This run uses the IHP SG13G2 PDK with a modified .lib file. The gates' delay, capacitance and power values were changed, so the results differ from those of the original IHP SG13G2. The other PDK files (.lef, .gds, wire RC) are unchanged.

==> config.mk <==
export PLATFORM = ihp-sg13g2
export DESIGN_NAME = uart_receiver
export DESIGN_NICKNAME = d
export VERILOG_FILES = /design/src/rtl/uart_receiver.sv
export SDC_FILE = /design/constraint.sdc
export NUM_CORES = 1
export LEC_CHECK = 0
export ABC_CLOCK_PERIOD_IN_PS = 1900
export BUFFER_PORTS_ARGS = -buffer_cell sg13g2_buf_2
export CAP_MARGIN = 25
export CORE_MARGIN = 30
export CORE_UTILIZATION = 55
export CTS_CLUSTER_SIZE = 7
export DETAILED_ROUTE_END_ITERATION = 8
export GPL_TIMING_DRIVEN = 0
export LIB_FILES = /design/modified/sg13g2_stdcell_typ_1p20V_25C.lib
export PLACE_DENSITY = 0.79
export RECOVER_POWER = 50
export SETUP_SLACK_MARGIN = 0.15
export SLEW_MARGIN = 20
export SYNTH_ARGS = -nofsm -noshare
export SYNTH_HDL_FRONTEND = slang
export SYNTH_SLANG_ARGS = --single-unit
==> constraint.sdc <==
create_clock -name clk -period 1.9 [get_ports clk]
set_clock_uncertainty 0.15 [all_clocks]
set_input_delay 0.285 -clock clk [delete_from_list [all_inputs] [get_ports clk]]
set_output_delay 0.285 -clock clk [all_outputs]
set_load 0.005 [all_outputs]
==> src/rtl/uart_receiver.sv <==
// uart_receiver: 8N1 UART receive stage with 16x oversampling, 3-sample
// majority vote at mid-bit, framing/overrun detection and a valid/ready
// output handshake.
// Optional: define UART_RX_PARITY_EN to add an even-parity bit between the
// data bits and the stop bit (parity_err reports mismatches).
module uart_receiver #(
  parameter int unsigned CLK_FREQ  = 10_000_000,
  parameter int unsigned BAUD_RATE = 9600,
  parameter int unsigned OVS_DIV   = CLK_FREQ / (BAUD_RATE * 16)
) (
  input  logic       clk,
  input  logic       rst_n,
  input  logic       rx,
  output logic [7:0] rx_data,
  output logic       rx_valid,
  input  logic       rx_ready,
  output logic       frame_err,
  output logic       overrun_err,
  output logic       parity_err,
  output logic       busy
);

  localparam int unsigned PRESC_W = $clog2(OVS_DIV);
  localparam logic [PRESC_W-1:0] PRESC_MAX = PRESC_W'(OVS_DIV - 1);

  typedef enum logic [2:0] {
    S_IDLE,
    S_START,
    S_DATA,
    S_PARITY,
    S_STOP
  } state_t;

  state_t state, state_nxt;

  logic               rx_meta, rx_s;
  logic [1:0]         warm;
  logic               armed;
  logic [PRESC_W-1:0] presc;
  logic [3:0]         samp;
  logic [2:0]         bit_idx;
  logic [7:0]         shift_q;
  logic               s7, s8;

  logic tick_c, mid_c, end_c, maj_c;
  logic start_c, shift_c, load_c, frame_c, overrun_c;
`ifdef UART_RX_PARITY_EN
  logic par_q, par_cap_c, parity_c, par_bad_c;
`endif

  assign tick_c = (state != S_IDLE) && (presc == PRESC_MAX);
  assign mid_c  = tick_c && (samp == 4'd9);
  assign end_c  = tick_c && (samp == 4'd15);
  assign maj_c  = (s7 & s8) | (s7 & rx_s) | (s8 & rx_s);
`ifdef UART_RX_PARITY_EN
  assign par_bad_c = ^{shift_q, par_q};
`endif

  // Two-flop synchroniser; warm marks when rx_s reflects the real line
  always_ff @(posedge clk or negedge rst_n) begin
    if (!rst_n) begin
      rx_meta <= 1'b1;
      rx_s    <= 1'b1;
      warm    <= 2'b00;
    end else begin
      rx_meta <= rx;
      rx_s    <= rx_meta;
      warm    <= {warm[0], 1'b1};
    end
  end

  // Arm start detection only after the line has been seen high in IDLE
  always_ff @(posedge clk or negedge rst_n) begin
    if (!rst_n) begin
      armed <= 1'b0;
    end else if (start_c || (state != S_IDLE)) begin
      armed <= 1'b0;
    end else if (warm[1] && rx_s) begin
      armed <= 1'b1;
    end
  end

  // FSM state register
  always_ff @(posedge clk or negedge rst_n) begin
    if (!rst_n) state <= S_IDLE;
    else        state <= state_nxt;
  end

  // Next-state and per-cycle event decode
  always_comb begin
    state_nxt = state;
    start_c   = 1'b0;
    shift_c   = 1'b0;
    load_c    = 1'b0;
    frame_c   = 1'b0;
    overrun_c = 1'b0;
`ifdef UART_RX_PARITY_EN
    par_cap_c = 1'b0;
    parity_c  = 1'b0;
`endif
    case (state)
      S_IDLE: begin
        if (armed && !rx_s) begin
          start_c   = 1'b1;
          state_nxt = S_START;
        end
      end
      S_START: begin
        if (mid_c && maj_c)  state_nxt = S_IDLE;
        else if (end_c)      state_nxt = S_DATA;
      end
      S_DATA: begin
        if (mid_c) shift_c = 1'b1;
        if (end_c && (bit_idx == 3'd7)) begin
`ifdef UART_RX_PARITY_EN
          state_nxt = S_PARITY;
`else
          state_nxt = S_STOP;
`endif
        end
      end
`ifdef UART_RX_PARITY_EN
      S_PARITY: begin
        if (mid_c) par_cap_c = 1'b1;
        if (end_c) state_nxt = S_STOP;
      end
`endif
      S_STOP: begin
        if (mid_c) begin
          state_nxt = S_IDLE;
          if (!maj_c)                      frame_c   = 1'b1;
`ifdef UART_RX_PARITY_EN
          else if (par_bad_c)              parity_c  = 1'b1;
`endif
          else if (rx_valid && !rx_ready)  overrun_c = 1'b1;
          else                             load_c    = 1'b1;
        end
      end
      default: state_nxt = S_IDLE;
    endcase
  end

  // Prescaler, sample counter, bit index and majority sample capture
  always_ff @(posedge clk or negedge rst_n) begin
    if (!rst_n) begin
      presc   <= '0;
      samp    <= 4'd0;
      bit_idx <= 3'd0;
      s7      <= 1'b0;
      s8      <= 1'b0;
    end else begin
      if (state == S_IDLE || tick_c) presc <= '0;
      else                           presc <= presc + PRESC_W'(1);
      if (state == S_IDLE)  samp <= 4'd0;
      else if (tick_c)      samp <= samp + 4'd1;
      if (state == S_START)             bit_idx <= 3'd0;
      else if (state == S_DATA && end_c) bit_idx <= bit_idx + 3'd1;
      if (tick_c && samp == 4'd7) s7 <= rx_s;
      if (tick_c && samp == 4'd8) s8 <= rx_s;
    end
  end

  // Data shift register, LSB received first
  always_ff @(posedge clk or negedge rst_n) begin
    if (!rst_n)       shift_q <= 8'h00;
    else if (shift_c) shift_q <= {maj_c, shift_q[7:1]};
  end

`ifdef UART_RX_PARITY_EN
  // Parity bit capture and mismatch pulse
  always_ff @(posedge clk or negedge rst_n) begin
    if (!rst_n) begin
      par_q      <= 1'b0;
      parity_err <= 1'b0;
    end else begin
      if (par_cap_c) par_q <= maj_c;
      parity_err <= parity_c;
    end
  end
`else
  assign parity_err = 1'b0;
`endif

  // Output byte, handshake and status registers; a load beats a consume
  always_ff @(posedge clk or negedge rst_n) begin
    if (!rst_n) begin
      rx_data     <= 8'h00;
      rx_valid    <= 1'b0;
      frame_err   <= 1'b0;
      overrun_err <= 1'b0;
      busy        <= 1'b0;
    end else begin
      if (load_c) begin
        rx_data  <= shift_q;
        rx_valid <= 1'b1;
      end else if (rx_valid && rx_ready) begin
        rx_valid <= 1'b0;
      end
      frame_err   <= frame_c;
      overrun_err <= overrun_c;
      busy        <= (state_nxt != S_IDLE);
    end
  end

endmodule

==> ihp-sg13g2_excerpts/config.mk <==
# Some lines of ihp-sg13g2/config.mk
# The design's config.mk overrides what is set with ?=.
export DONT_USE_CELLS += \
sg13g2_lgcp_1 \
sg13g2_sighold \
sg13g2_slgcp_1 \
sg13g2_dfrbp_2
export CORE_MARGIN ?= 17.5
export PLACE_DENSITY ?= 0.65
export MIN_ROUTING_LAYER    ?= Metal2
export MAX_ROUTING_LAYER    ?= Metal5
==> ihp-sg13g2_excerpts/tech.lef <==
# Some lines of ihp-sg13g2/lef/sg13g2_tech.lef
LAYER Metal1
  TYPE ROUTING ;
  DIRECTION HORIZONTAL ;
  PITCH 0.42 ;
  WIDTH 0.16 ;
END Metal1
LAYER Metal2
  TYPE ROUTING ;
  DIRECTION VERTICAL ;
  PITCH 0.48 ;
  WIDTH 0.20 ;
END Metal2
LAYER Metal3
  TYPE ROUTING ;
  DIRECTION HORIZONTAL ;
  PITCH 0.42 ;
  WIDTH 0.20 ;
END Metal3
LAYER Metal4
  TYPE ROUTING ;
  DIRECTION VERTICAL ;
  PITCH 0.48 ;
  WIDTH 0.20 ;
END Metal4
LAYER Metal5
  TYPE ROUTING ;
  DIRECTION HORIZONTAL ;
  PITCH 0.42 ;
  WIDTH 0.20 ;
END Metal5
# Some lines of ihp-sg13g2/lef/sg13g2_stdcell.lef
SITE CoreSite
  CLASS CORE ;
  SIZE 0.48 BY 3.78 ;
END CoreSite
==> ihp-sg13g2_excerpts/setRC.tcl <==
# Some lines of ihp-sg13g2/setRC.tcl
# Resistance in kohm and capacitance in pF, per um of wire. Final timing uses extracted values instead.
set_layer_rc -layer Metal2 -resistance 2.53519E-03 -capacitance 1.69121E-04
set_layer_rc -layer Metal3 -resistance 1.54329E-03 -capacitance 1.82832E-04
set_layer_rc -layer Metal4 -resistance 6.31424E-04 -capacitance 1.66454E-04
set_layer_rc -layer Metal5 -resistance 6.84051E-04 -capacitance 8.57431E-05
set_wire_rc -signal -resistance 2.07259E-03 -capacitance 1.73072E-04
set_wire_rc -clock -resistance 2.48603E-03 -capacitance 1.44812E-04
==> ihp-sg13g2_excerpts/modified/cells.lib <==
/* modified .lib: these are not the original PDK's values */
/* An excerpt, not the whole library; the values are the modified ones that the flow read. It holds,
   for a selection of cell families, the type with the most total area after synthesis of the first
   run. It also covers part of the worst setup path after synthesis of the first run. Delay tables
   are given for some arcs of that path, cut to the rows and columns near its slews and loads. Where
   several tables fit an arc's edges, the slowest sets its delay; tables that set no delay on this
   path are left out. Further tables are examples, with their first few index points only.
   Everything else is left out. */
/* /design/modified/sg13g2_stdcell_typ_1p20V_25C.lib (modified) */
library (sg13g2_stdcell_typ_1p20V_25C) {
  delay_model : table_lookup;
  capacitive_load_unit (1,pf);
  leakage_power_unit : "1pW";
  time_unit : "1ns";
  voltage_unit : "1V";
  nom_voltage : 1.2;
  power_lut_template (POWER_7x7ds1) {
    variable_1 : input_transition_time;
    variable_2 : total_output_net_capacitance;
  }
  lu_table_template (TIMING_DELAY_7x7ds1) {
    variable_1 : input_net_transition;
    variable_2 : total_output_net_capacitance;
  }
  power_lut_template (passive_POWER_7x1ds1) {
    variable_1 : input_transition_time;
  }
  cell (sg13g2_a21oi_1) {
    area : 9.072;
    cell_leakage_power : 206.059;
    pin (Y) {
      direction : "output";
      function : "!((A1*A2)+B1)";
      timing () {
        related_pin : "A1";
        timing_sense : negative_unate;
        timing_type : combinational;
        cell_rise (TIMING_DELAY_7x7ds1) {
          index_1 ("0.0186, 0.0966");
          index_2 ("0.001, 0.0234");
          values ( \
            "0.0417501, 0.159046", \
            "0.0646565, 0.187934" \
          );
        }
      }
    }
    pin (A1) {
      direction : "input";
      capacitance : 0.00322489;
    }
    pin (A2) {
      direction : "input";
      capacitance : 0.00326295;
    }
    pin (B1) {
      direction : "input";
      capacitance : 0.00307977;
    }
  }
  cell (sg13g2_and3_1) {
    area : 12.7008;
    cell_leakage_power : 376.921;
    pin (X) {
      direction : "output";
      function : "(A*B*C)";
      timing () {
        related_pin : "B";
        timing_sense : positive_unate;
        timing_type : combinational;
        cell_rise (TIMING_DELAY_7x7ds1) {
          index_1 ("0.0186, 0.0966, 0.174");
          index_2 ("0.001, 0.0234");
          values ( \
            "0.0723465, 0.127438", \
            "0.0947401, 0.150357", \
            "0.111366, 0.168199" \
          );
        }
      }
    }
    pin (A) {
      direction : "input";
      capacitance : 0.00238358;
    }
    pin (B) {
      direction : "input";
      capacitance : 0.00236355;
    }
    pin (C) {
      direction : "input";
      capacitance : 0.00237113;
    }
  }
  cell (sg13g2_buf_1) {
    area : 7.2576;
    cell_leakage_power : 243.801;
    pin (X) {
      direction : "output";
      function : "A";
    }
    pin (A) {
      direction : "input";
      capacitance : 0.00205968;
    }
  }
  cell (sg13g2_buf_8) {
    area : 23.5872;
    pin (X) {
      direction : "output";
      function : "A";
      timing () {
        related_pin : "A";
        timing_sense : positive_unate;
        timing_type : combinational;
        cell_rise (TIMING_DELAY_7x7ds1) {
          index_1 ("0.0186, 0.0966");
          index_2 ("0.001, 0.1872");
          values ( \
            "0.0519595, 0.119701", \
            "0.087121, 0.155956" \
          );
        }
      }
    }
    pin (A) {
      direction : "input";
      capacitance : 0.00779486;
    }
  }
  cell (sg13g2_dfrbpq_1) {
    area : 48.9888;
    cell_leakage_power : 1077.19;
    pin (Q) {
      direction : "output";
      function : "IQ";
      timing () {
        related_pin : "CLK";
        timing_sense : non_unate;
        timing_type : rising_edge;
        cell_fall (TIMING_DELAY_7x7ds1) {
          index_1 ("0.0186, 0.0966");
          index_2 ("0.001, 0.0234");
          values ( \
            "0.0863996, 0.117106", \
            "0.107461, 0.138238" \
          );
        }
      }
    }
    pin (CLK) {
      direction : "input";
      capacitance : 0.00204956;
      internal_power () {
        rise_power (passive_POWER_7x1ds1) {
          index_1 ("0.0186, 0.0966");
          values ( \
            "0.0153551, 0.0148181" \
          );
        }
      }
    }
    pin (D) {
      direction : "input";
      capacitance : 0.00105052;
    }
    pin (RESET_B) {
      direction : "input";
      capacitance : 0.00376413;
    }
    ff (IQ,IQN) {
      clear : "RESET_B'";
      clocked_on : "CLK";
      next_state : "D";
    }
  }
  cell (sg13g2_inv_1) {
    area : 5.4432;
    cell_leakage_power : 122.856;
    pin (Y) {
      direction : "output";
      function : "!(A)";
      timing () {
        related_pin : "A";
        timing_sense : negative_unate;
        timing_type : combinational;
        cell_rise (TIMING_DELAY_7x7ds1) {
          index_1 ("0.0186, 0.0966, 0.174");
          index_2 ("0.001, 0.0234");
          values ( \
            "0.0121332, 0.0500892", \
            "0.0235017, 0.0751536", \
            "0.029181, 0.0950077" \
          );
        }
      }
    }
    pin (A) {
      direction : "input";
      capacitance : 0.00237998;
    }
  }
  cell (sg13g2_mux2_1) {
    area : 18.144;
    cell_leakage_power : 598.604;
    pin (X) {
      direction : "output";
      function : "(!S*A0)+(S*A1)";
      timing () {
        related_pin : "S";
        timing_sense : negative_unate;
        timing_type : combinational;
        when : "(A0 * !A1)";
        cell_rise (TIMING_DELAY_7x7ds1) {
          index_1 ("0.0186, 0.0966, 0.174");
          index_2 ("0.001, 0.0234, 0.039");
          values ( \
            "0.0693372, 0.110882, 0.137092", \
            "0.0893178, 0.130925, 0.157144", \
            "0.101744, 0.143336, 0.169507" \
          );
        }
      }
      internal_power () {
        related_pin : "S";
        rise_power (POWER_7x7ds1) {
          index_1 ("0.0186, 0.0966");
          index_2 ("0.001, 0.0234");
          values ( \
            "0.0151582, 0.0157938", \
            "0.0150057, 0.015609" \
          );
        }
      }
    }
    pin (A0) {
      direction : "input";
      capacitance : 0.00286397;
    }
    pin (A1) {
      direction : "input";
      capacitance : 0.00297115;
    }
    pin (S) {
      direction : "input";
      capacitance : 0.00520182;
    }
  }
  cell (sg13g2_nand2_1) {
    area : 7.2576;
    cell_leakage_power : 144.617;
    pin (Y) {
      direction : "output";
      function : "!(A*B)";
    }
    pin (A) {
      direction : "input";
      capacitance : 0.00216445;
    }
    pin (B) {
      direction : "input";
      capacitance : 0.00223359;
    }
  }
  cell (sg13g2_nand3_1) {
    area : 9.072;
    pin (Y) {
      direction : "output";
      function : "!(A*B*C)";
      timing () {
        related_pin : "C";
        timing_sense : negative_unate;
        timing_type : combinational;
        cell_fall (TIMING_DELAY_7x7ds1) {
          index_1 ("0.0186, 0.0966");
          index_2 ("0.001, 0.0234");
          values ( \
            "0.028004, 0.0943314", \
            "0.0406175, 0.109644" \
          );
        }
      }
    }
    pin (A) {
      direction : "input";
      capacitance : 0.00215983;
    }
    pin (B) {
      direction : "input";
      capacitance : 0.00225712;
    }
    pin (C) {
      direction : "input";
      capacitance : 0.00223438;
    }
  }
  cell (sg13g2_nor2_1) {
    area : 7.2576;
    cell_leakage_power : 154.238;
    pin (Y) {
      direction : "output";
      function : "!(A+B)";
      internal_power () {
        related_pin : "B";
        rise_power (POWER_7x7ds1) {
          index_1 ("0.0186, 0.0966");
          index_2 ("0.001, 0.0234");
          values ( \
            "0.00309172, 0.00367", \
            "0.00297626, 0.00331942" \
          );
        }
      }
    }
    pin (A) {
      direction : "input";
      capacitance : 0.00282783;
    }
    pin (B) {
      direction : "input";
      capacitance : 0.00271473;
    }
  }
  cell (sg13g2_nor4_2) {
    area : 21.7728;
    pin (Y) {
      direction : "output";
      function : "!(A+B+C+D)";
      timing () {
        related_pin : "B";
        timing_sense : negative_unate;
        timing_type : combinational;
        cell_rise (TIMING_DELAY_7x7ds1) {
          index_1 ("0.0186, 0.0966");
          index_2 ("0.001, 0.0468");
          values ( \
            "0.0659692, 0.23635", \
            "0.0816986, 0.252903" \
          );
        }
      }
    }
    pin (A) {
      direction : "input";
      capacitance : 0.00535576;
    }
    pin (B) {
      direction : "input";
      capacitance : 0.00531696;
    }
    pin (C) {
      direction : "input";
      capacitance : 0.00527502;
    }
    pin (D) {
      direction : "input";
      capacitance : 0.00514659;
    }
  }
  cell (sg13g2_o21ai_1) {
    area : 9.072;
    cell_leakage_power : 198.825;
    pin (Y) {
      direction : "output";
      function : "!((A1+A2)*B1)";
      timing () {
        related_pin : "A1";
        timing_sense : negative_unate;
        timing_type : combinational;
        cell_rise (TIMING_DELAY_7x7ds1) {
          index_1 ("0.0186, 0.0966");
          index_2 ("0.001, 0.0234");
          values ( \
            "0.0554784, 0.18561", \
            "0.0791391, 0.212507" \
          );
        }
      }
    }
    pin (A1) {
      direction : "input";
      capacitance : 0.00360756;
    }
    pin (A2) {
      direction : "input";
      capacitance : 0.00357444;
    }
    pin (B1) {
      direction : "input";
      capacitance : 0.0034343;
    }
  }
  cell (sg13g2_or2_1) {
    area : 9.072;
    cell_leakage_power : 261.961;
    pin (X) {
      direction : "output";
      function : "(A+B)";
      timing () {
        related_pin : "A";
        timing_sense : positive_unate;
        timing_type : combinational;
        cell_rise (TIMING_DELAY_7x7ds1) {
          index_1 ("0.0186, 0.0966");
          index_2 ("0.001, 0.0234, 0.039");
          values ( \
            "0.043966, 0.095426, 0.129304", \
            "0.0729537, 0.124822, 0.158741" \
          );
        }
      }
    }
    pin (A) {
      direction : "input";
      capacitance : 0.00214781;
    }
    pin (B) {
      direction : "input";
      capacitance : 0.00199849;
    }
  }
  cell (sg13g2_tiehi) {
    area : 7.2576;
    cell_leakage_power : 96.9704;
    pin (L_HI) {
      direction : "output";
      function : "1";
    }
  }
  cell (sg13g2_xnor2_1) {
    area : 14.5152;
    cell_leakage_power : 350.581;
    pin (Y) {
      direction : "output";
      function : "!(A^B)";
      timing () {
        related_pin : "A";
        timing_sense : non_unate;
        timing_type : combinational;
        cell_rise (TIMING_DELAY_7x7ds1) {
          index_1 ("0.0186, 0.0966, 0.174");
          index_2 ("0.001, 0.0234");
          values ( \
            "0.0337256, 0.115577", \
            "0.0508014, 0.135521", \
            "0.0614093, 0.152748" \
          );
        }
      }
    }
    pin (A) {
      direction : "input";
      capacitance : 0.00500339;
    }
    pin (B) {
      direction : "input";
      capacitance : 0.0045286;
    }
  }
}
Results with the modified .lib:
Word level (Yosys, flattened, before mapping)
Index checks and enable logic that the tools add are counted.
{"block": "word_totals", "reg_bits": 44, "latch_bits": 0, "ramBits": 0, "romBits": 0, "input_bits": 4, "out_inout_bits": 13, "wordCells": 86, "mem_count": 0}
{"block": "op_classes", "add_sub_neg": 3, "mul": 0, "n_div": 0, "magnitude_cmp": 0, "n_eq_ne": 9, "shift": 0, "n_mux": 30, "n_bitwise": 5, "reduce_logical": 23}
{"cell": "$mux 3", "n": 7}
{"cell": "$mux 1", "n": 19}
{"cell": "$eq 4x4->1 const B", "n": 3}
{"cell": "$logic_and 1x1->1", "n": 12}
{"cell": "$pmux 3 s4", "n": 1}
{"cell": "$mux 4", "n": 2}
{"cell": "$reduce_bool 2->1", "n": 4}
{"cell": "$add 7x1->7 const B", "n": 1}
{"cell": "$eq 7x7->1 const B", "n": 1}
{"cell": "$mux 7", "n": 1}
{"cell": "$eq 3x3->1 const B", "n": 2}
{"cell": "$reduce_bool 3->1", "n": 2}
{"cell": "$add 4x1->4 const B", "n": 1}
{"cell": "$eq 4x3->1 const B", "n": 1}
{"cell": "$add 3x1->3 const B", "n": 1}
{"cell": "$and 1x1->1", "n": 3}
{"cell": "$eq 3x1->1 const B", "n": 1}
{"cell": "$eq 3x2->1 const B", "n": 1}
{"cell": "$logic_not 3->1", "n": 1}
{"cell": "$logic_not 1->1", "n": 2}
{"cell": "$logic_or 1x1->1", "n": 2}
{"cell": "$or 1x1->1", "n": 2}

Depth between registers and ports, before layout
Gate-level depths: netlist of the first run.
{"block": "depth", "ltp_word": 7, "ltp_mapped": 7, "mapped_depth_nobuf": 5}

Worst setup path after synthesis of the first run
No wires, ideal clock.
{"block": "synth_timing", "kind": "register to register", "startpoint": "register presc[2]", "endpoint": "register rx_data[0]", "setup_time_ns": 0.064, "arrival_time_ns": 0.611, "required_ns": 1.686, "setup_slack_ns": 1.075, "stages_incl_launch_ff": 8, "path_buffers": 2, "period_less_slack_ns": 0.825, "path_cell_list": "dfrbpq_1 -> nor4_2 -> and3_1 -> buf_8 -> nand3_1 -> nand3b_1 -> buf_4 -> mux2_1"}
{"block": "synth_between", "elab_chain_cells": 5}
{"element": "start, declared", "line": "39", "source": "logic [PRESC_W-1:0] presc;"}
{"element": "start signal, assigned", "line": "153", "source": "else presc <= presc + PRESC_W'(1);"}
{"element": "$eq 7x7->1", "line": "51", "source": "assign tick_c = (state != S_IDLE) && (presc == PRESC_MAX);"}
{"element": "$logic_and 1x1->1", "line": "51"}
{"element": "$logic_and 1x1->1", "line": "52", "source": "assign mid_c = tick_c && (samp == 4'd9);"}
{"element": "$mux 1", "line": "129", "source": "if (mid_c) begin"}
{"element": "$mux 1", "line": "101", "source": "case (state)"}
{"element": "end signal, assigned", "line": "194", "source": "rx_data <= shift_q;"}
{"element": "end, declared", "line": "14", "source": "output logic [7:0] rx_data,"}
No other way between the ends.
A chain may end at the register's enable or synchronous reset.

Final worst setup path of the first run
{"block": "layout_timing", "startpoint": "register state[2]", "endpoint": "register state[0]"}
{"block": "layout_between", "elab_chain_cells": 6, "word_cells_on_any_way": 15, "classes_between": "eq/ne: 3; mux: 5; reduce/logical: 7"}
{"element": "start, declared", "line": "34", "source": "state_t state, state_nxt;"}
{"element": "start signal, assigned", "line": "86", "source": "else state <= state_nxt;"}
{"element": "$reduce_bool 3->1", "line": "51"}
{"element": "$logic_and 1x1->1", "line": "51"}
{"element": "$logic_and 1x1->1, on equally long branches", "line": "53, 52"}
{"element": "$mux 3 (tied with other cells)", "line": "110", "source": "else if (end_c) state_nxt = S_DATA;"}
{"element": "$mux 3, on equally long branches", "line": "109, 114"}
{"element": "$pmux 3 s4 *", "line": "101"}
{"element": "net state_nxt[0]", "line": "34"}
The timed path passes the listed nets; every way through them passes the cells marked *.

Cells and area after synthesis of the first run, for the excerpt's cell types
{"lib_cell": "dfrbpq_1", "n": 44, "area_um2": 2155.5}
{"lib_cell": "mux2_1", "n": 18, "area_um2": 326.6}
{"lib_cell": "nor2_1", "n": 21, "area_um2": 152.4}
{"lib_cell": "nand2_1", "n": 14, "area_um2": 101.6}
{"lib_cell": "o21ai_1", "n": 10, "area_um2": 90.7}
{"lib_cell": "xnor2_1", "n": 5, "area_um2": 72.6}
{"lib_cell": "nand3_1", "n": 7, "area_um2": 63.5}
{"lib_cell": "inv_1", "n": 8, "area_um2": 43.5}
{"lib_cell": "and3_1", "n": 3, "area_um2": 38.1}
{"lib_cell": "buf_1", "n": 5, "area_um2": 36.3}
{"lib_cell": "a21oi_1", "n": 3, "area_um2": 27.2}
{"lib_cell": "or2_1", "n": 3, "area_um2": 27.2}
{"lib_cell": "buf_8", "n": 1, "area_um2": 23.6}
{"lib_cell": "nor4_2", "n": 1, "area_um2": 21.8}
{"lib_cell": "tiehi", "n": 1, "area_um2": 7.3}
{"lib_cell": "other types (13)", "n": 35, "area_um2": 384.6}
{"lib_cell": "total", "n": 179, "area_um2": 3572.5}

Slew, load and delay along the worst setup path after synthesis of the first run
No wires, ideal clock.
{"block": "synth_launch", "kind": "register to register", "launch_clk_at_ns": 0.0000}
{"lib_cell": "dfrbpq_1", "arc": "CLK -> Q", "edge_in_out": "rise -> fall", "in_slew_ns": 0.0000, "fanout": 3, "load_pF": 0.0125, "arc_delay_ns": 0.0972, "out_arrival_ns": 0.0972}
{"lib_cell": "nor4_2", "arc": "B -> Y", "edge_in_out": "fall -> rise", "in_slew_ns": 0.0266, "fanout": 3, "load_pF": 0.0071, "arc_delay_ns": 0.0902, "out_arrival_ns": 0.1873}
{"lib_cell": "and3_1", "arc": "B -> X", "edge_in_out": "rise -> rise", "in_slew_ns": 0.0755, "fanout": 1, "load_pF": 0.0079, "arc_delay_ns": 0.1058, "out_arrival_ns": 0.2932}
{"lib_cell": "buf_8", "arc": "A -> X", "edge_in_out": "rise -> rise", "in_slew_ns": 0.0375, "fanout": 7, "load_pF": 0.0179, "arc_delay_ns": 0.0666, "out_arrival_ns": 0.3598}
{"lib_cell": "nand3_1", "arc": "C -> Y", "edge_in_out": "rise -> fall", "in_slew_ns": 0.0218, "fanout": 2, "load_pF": 0.0050, "arc_delay_ns": 0.0404, "out_arrival_ns": 0.4002}
{"lib_cell": "nand3b_1", "arc": "A_N -> Y", "edge_in_out": "fall -> fall", "in_slew_ns": 0.0359, "fanout": 1, "load_pF": 0.0032, "arc_delay_ns": 0.0475, "out_arrival_ns": 0.4477}
{"lib_cell": "buf_4", "arc": "A -> X", "edge_in_out": "fall -> fall", "in_slew_ns": 0.0277, "fanout": 8, "load_pF": 0.0412, "arc_delay_ns": 0.0881, "out_arrival_ns": 0.5358}
{"lib_cell": "mux2_1", "arc": "S -> X", "edge_in_out": "fall -> rise", "in_slew_ns": 0.0426, "fanout": 1, "load_pF": 0.0010, "arc_delay_ns": 0.0756, "out_arrival_ns": 0.6114}
{"block": "synth_capture", "arrival_time_ns": 0.6114, "required_ns": 1.6862, "setup_slack_ns": 1.0748}

Results with the modified .lib:
==> flow_summary.yaml, run 1 <==
sta:
  setup_violations: 0
  hold_viol_final: 0
  rsz0062_at_grt: "no"
  fin_crit_sh_pct: 54.27
  finalMaxSlewViolations: 0
  max_freq_mhz: 969.7
  fin_crit_ns: 1.031
  timing.final.ws_setup_ns: 0.8688
  finalSetupTns_ns: 0
  worstMarginPinSlew_ns: 0.2625
  hold_slack_ns: 0.01405
  drv_fanout: 0
  relSlewSlack_pct: 89.53
synth:
  synth-seq-area-share_pct: 60.34
  synth_area_per_cell_sq_um: 19.96
  synthCells: 179
  syn_nets: 183
  synth_top_flop_cell: "dfrbpq_1"
  ys_warn_count: 1
  netlist_area_sq_um: 3573
  yosys_register_bits: 44
  synth_cell_types: 28
placed_design:
  finalWeightedCongestion: 0.5057
  dp_slack_ns: 0.7576
  hpwlAfterDp_mm: 3.888
  port_buffers: 15
cts:
  cts.path.max_buffers: 2
  cts_resized: 0
  clock-sinks: 44
  cts-htree-levels: 3
  clk_latency_ns: 0.20
  root_buffer: "buf_4"
  clkTransAtPathRegs_ns: 0.04
  numCtsBuffers: 9
  cts_tree: "done"
outcome:
  status: "completed"
route:
  drt_wl_total_mm: 5.213
  wire_per_inst_um: 23.59
  drt_iter0_markers: 133
  drtAntennaViolNets: 0
  via_per_inst: 6.045
  routed-via-count: 1336
  drc: 0
  drtPass1Iterations: 4
setup_path:
  path_class: "flip-flop to flip-flop"
  worstPathArrival_ns: 1.01
  crit_path_end_kind: "flip-flop"
  cp.required_ns: 1.88
  cp_max_fo: 8
  critPathLaunchType: "flip-flop"
  r2r_cells: 7
hold_path:
  worstHoldPathCells: 2
  hold_path.class: "flip-flop to flip-flop"
grt:
  grt_pass1_vias: 1397
  antenna_found_initial: 0
  gr-total-overflow: 0
  grt_max_degree: 9
  grt_pass1_wl_mm: 8.488
  globalRouteTotalUtil_pct: 3.829
power:
  p_leak_nw: 305.0
  irDropWorstVdd_mv: 6.970
  fin_total_pwr_mw: 2.482
  powerDensity_nw_per_um2: 624.2
cells_and_area:
  drive_gt1_share_pct: 9.502
  fin_nets: 223
  antennaDiodeCount: 0
  syn_to_final_growth_pct: 11.33
  fin_util_pct: 62.50
die:
  initial_utilization_pct: 56.14
  ios: 17
  dieArea_sq_um: 19770
  rows: 21
  fp.dieH_um: 140.6
  dieWidth_um: 140.6
  coreArea_sq_um: 6363
  tap_cells: 0
flow_run:
  maxCapViolCount: 0
-- cell usage after synthesis, types with 2 or more instances --
master     n  area, sq um
dfrbpq_1  44         2156
xnor2_1    5        72.58
nand3_1    7        63.50
buf_1      5        36.29
a21oi_1    3        27.22
inv_1      8        43.55
nor3_1     7        63.50
mux2_1    18        326.6
and3_1     3        38.10
o21ai_1   10        90.72
nor2_1    21        152.4
or2_1      3        27.22
nand2b_1   7        63.50
xor2_1     5        72.58
nand2_1   14        101.6
nor2b_1    2        18.14
buf_4      2        29.03
nand4_1    5        54.43
-- report_power, final --
group          internal (mW)  total, mW  switching, mW
Combinational         0.0822      0.173         0.0911
Sequential              1.84       1.87         0.0274
Clock                  0.276      0.440          0.164
-- area by class of cell --
cell class | instances | area, sq um
multi-input cells | 117 | 1263
tie cells | 2 | 14.52
flip-flops and latches | 44 | 2156
repair buffers | 29 | 252.2
clock buffers | 13 | 159.7
plain buffers | 8 | 88.91
inverters | 8 | 43.55
fillers | 316 | 2386
-- routing by layer --
layer | routed length [um] | vias up | GRT usage, %
Metal4 | 126 | 0 | 0.1159
Metal3 | 2175 | 29 | 5.603
Metal1 | - | 710 | -
Metal5 | 0 | - | 0
Metal2 | 2912 | 597 | 10.11
-- logic make-up after synthesis --
group | synth area share (%)
and+or+nand+nor | 18.74
DFF | 60.34
muxes | 9.142
buffers and inverters | 3.708
AOI/OAI and AO/OA | 3.605
xor gates and xnor gates | 4.063
other | 0.4063
-- critical path, cell delays in order, from the launching register on --
cell      delay, ns
dfrbpq_1       0.09
buf_1          0.06
buf_1          0.12
nor3_1         0.23
nand2b_1       0.09
or2_1          0.09
o21ai_1        0.05
o21ai_1        0.08
-- cells in the final DEF, fill, tap and decap left out --
cell           netlist  final
dfrbpq_1            44     44
buf_1                5     27
nor2_1              21     21
mux2_1              18     18
nand2_1             14     14
buf_4                2     11
o21ai_1             10     10
inv_1                8      8
nor3_1               7      8
buf_2                0      8
nand2b_1             7      7
nand3_1              7      7
nand4_1              5      5
xor2_1               5      5
xnor2_1              5      5
a21oi_1              3      3
and3_1               3      3
or2_1                3      3
dlygate4sd3_1        0      3
nor2b_1              2      2
nor4_2               1      1
buf_8                1      1
or4_1                1      1
and2_1               1      1
or3_1                1      1
nand3b_1             1      1
a22oi_1              1      1
tielo                1      1
tiehi                1      1
-- what timing repair did --
| action | in CTS | in global routing |
|---|---|---|
| hold endpoints to repair | 2 | 1 |
| setup buffers | 0 | 0 |
| hold buffers | 2 | 1 |
-- state kept, by name (all words and copies together), names as in the netlist, 2 cells and up --
register / cells
shift_q: 8
state: 3
bit_idx: 3
warm: 2
presc: 7
rx_data: 8
samp: 4
-- worst paths after layout --
path,from,end,slack [ns]
setup / recovery,state[2],state[0],0.87
hold / removal,rx_valid,overrun_err,0.01
setup reg to reg,state[2],state[0],0.87
hold reg to reg,rx_valid,overrun_err,0.01
max in group asynchronous,rst_n,rx_s,0.99
min in group asynchronous,rst_n,state[2],0.16
-- metrics by stage --
stage,cell area (sq um),instances
6_report,3977,221
5_1_grt,3977,221
2_1_floorplan,3573,179
3_3_place_gp,3709,194
3_5_place_dp,3788,205
4_1_cts,3981,220
No activity file was read; power rests on OpenSTA's default activity.
==> run 2, diff against run 1 <==
--- a/config.mk
+++ b/config.mk
@@ -5,11 +5,11 @@
 export SDC_FILE = /design/constraint.sdc
 export NUM_CORES = 1
 export LEC_CHECK = 0
-export ABC_CLOCK_PERIOD_IN_PS = 1900
+export ABC_CLOCK_PERIOD_IN_PS = 850
 export BUFFER_PORTS_ARGS = -buffer_cell sg13g2_buf_2
 export CAP_MARGIN = 25
 export CORE_MARGIN = 30
-export CORE_UTILIZATION = 55
+export CORE_UTILIZATION = 52
 export CTS_CLUSTER_SIZE = 7
 export DETAILED_ROUTE_END_ITERATION = 8
 export GPL_TIMING_DRIVEN = 0
==> constraint.sdc (replaced) <==
create_clock -name clk -period 0.85 [get_ports clk]
set_clock_uncertainty 0.15 [all_clocks]
set_input_delay 0.1275 -clock clk [delete_from_list [all_inputs] [get_ports clk]]
set_output_delay 0.1275 -clock clk [all_outputs]
set_load 0.005 [all_outputs]
Results with the modified .lib:
==> run 2 against run 1 <==
Effect of this change:
- the run now ends with negative hold slack, negative setup slack unresolved
- die area rose by 3.3%
- clock power rose by 140%
- fmax rose by 12%
- critical path type unchanged
- largest cell class unchanged
==> flow_summary.yaml, run 2 (synthesis results as in run 1) <==
outcome:
  status: "finished, violations left"
  violations: "negative hold slack, negative setup slack"
route:
  drt_iter0_markers: 127
  routed-via-count: 1495
  drtPass1Iterations: 4
  drt_wl_total_mm: 6.428
  via_per_inst: 6.203
  drc: 0
  wire_per_inst_um: 26.67
  drtAntennaViolNets: 0
sta:
  worstMarginPinSlew_ns: 0.2835
  timing.final.ws_setup_ns: -0.06682
  rsz0062_at_grt: "yes"
  finalSetupTns_ns: -0.8305
  fin_crit_ns: 0.9168
  setup_violations: 22
  drv_fanout: 0
  hold_viol_final: 2
  finalMaxSlewViolations: 0
  relSlewSlack_pct: 88.70
  fin_crit_sh_pct: 107.9
  max_freq_mhz: 1091
  hold_slack_ns: -0.09065
cells_and_area:
  reg.largest.list: "rx_data x8, shift_q x8, presc x7"
  antennaDiodeCount: 0
  fillCellCount: 290
  regArea_sq_um: 2163
  drive_gt1_share_pct: 23.24
  syn_to_final_growth_pct: 24.43
  fin_nets: 240
  mostFrequentLayoutCell: "dfrbpq_1"
  fin_util_pct: 67.83
  multi_input_area_sq_um: 1330
  final_cell_mix: "dfrbpq_1 (40), buf_1 (27), nor2_1 (18), mux2_1 (18), buf_2 (17)"
  finalNonFillerCells: 241
setup_path:
  cpMostUsedCell: "buf_8"
  r2r_cells: 7
  cp_max_fo: 8
  path_class: "flip-flop to flip-flop"
  critPathLaunchType: "flip-flop"
  path_delay_family: "simple AND/OR/NAND/NOR gates"
  r2r-start: "presc[4]"
  crit_path_end_kind: "flip-flop"
  cp.buffers_inverters: 3
  path_cells: "nor4_2, and3_1, buf_8, nand4_1, buf_8, buf_16, o21ai_1"
  worstPathArrival_ns: 0.89
  setup.worst_path.start: "presc[4]"
  cp.required_ns: 0.82
  critPathSlowestCell: "dfrbpq_2"
  slowest_delay_ns: 0.11
  worst-path-stages: 7
cts:
  cts-htree-levels: 3
  cts_tree: "done"
  hold_buffers: 3
  clkTransAtPathRegs_ns: 0.04
  clk_latency_ns: 0.20
  numCtsBuffers: 9
  root_buffer: "buf_4"
  clock-sinks: 44
  cts.path.max_buffers: 2
placed_design:
  port_buffers: 15
  hpwlAfterDp_mm: 4.198
  dp_cells: 204
  finalWeightedCongestion: 0.4913
hold_path:
  hold_path.class: "input port to flip-flop"
  worstHoldPathCells: 3
  hp-start: "rx_ready"
grt:
  grt_max_degree: 9
  globalRouteTotalUtil_pct: 4.306
  gr-total-overflow: 0
  antenna_found_initial: 0
  grt_pass1_wl_mm: 9.583
  grt_pass1_vias: 1456
die:
  coreArea_sq_um: 6554
  fp.dieH_um: 142.9
  initial_utilization_pct: 54.51
  dieArea_sq_um: 20420
  rows: 21
  tap_cells: 0
  ios: 17
  dieWidth_um: 142.9
power:
  p_leak_nw: 301.0
  powerDensity_nw_per_um2: 1330
  irDropWorstVdd_mv: 8.049
  fin_total_pwr_mw: 5.910
flow_run:
  maxCapViolCount: 0
run 2: cell types whose count changed in the layout (fill, tap and decap cells not counted), moves of 4 or more:
cell      previous run  this run
buf_2                8        17
nor3_1               8         1
dfrbpq_1            44        40
dfrbpq_2             0         4
buf_8                1        11
nor3_2               0         7
run 2: area by class of cell:
class,instances,area share [%]
flip-flops and latches,44,48.65
multi-input cells,117,29.92
repair buffers,46,12.16
clock buffers,16,4.082
plain buffers,8,3.878
inverters,8,0.9796
tie cells,2,0.3265
run 2: path summary, 6_finish.rpt:
| path | endpoint | slack [ns] |
|---|---|---|
| max | shift_q[7] | -0.07 |
| min | overrun_err | -0.09 |
| max reg2reg | shift_q[7] | -0.07 |
| min reg2reg | presc[0] | 0.01 |
| max in group asynchronous | rx_data[4] | 0.09 |
| min in group asynchronous | shift_q[6] | 0.04 |
run 2: what timing repair did:
action	4_1_cts	5_1_grt
endpoints found under the hold margin	5	2
setup buffers	13	5
endpoints found under the setup margin	42	47
pin swaps	11	10
gates resized for setup	24	10
run 2: per-stage QoR:
| stage | setup WS (ns) | instance area [sq um] | hold WS [ns] |
|---|---|---|---|
| 2_1_floorplan | 0.03338 | 3634 | -0.04904 |
| 3_3_place_gp | -0.03131 | 3770 | -0.04881 |
| 3_5_place_dp | -0.1860 | 3843 | -0.04857 |
| 4_1_cts | -0.03301 | 4362 | -0.1094 |
| 5_1_grt | -0.1055 | 4445 | -0.1116 |
| 6_report | -0.06682 | 4445 | -0.09065 |
run 2: worst min-delay path, delay by kind of cell:
kind	cells	cell delay (ns)
AND/OR/NAND/NOR	2	0.07
buffers and inverters	1	0.05
run 2: where the power goes:
group	total [mW]	switching, mW	internal [mW]
Clock	1.06	0.391	0.672
Combinational	0.665	0.261	0.404
Sequential	4.18	0.0625	4.12
Total	5.91	0.715	5.20
run 2: routing by layer:
layer,vias to the layer above,track usage [%],routed length (um)
Metal1,755,-,-
Metal2,691,11.57,3618
Metal5,-,0,0
Metal3,49,6.078,2476
Metal4,0,0.2260,333
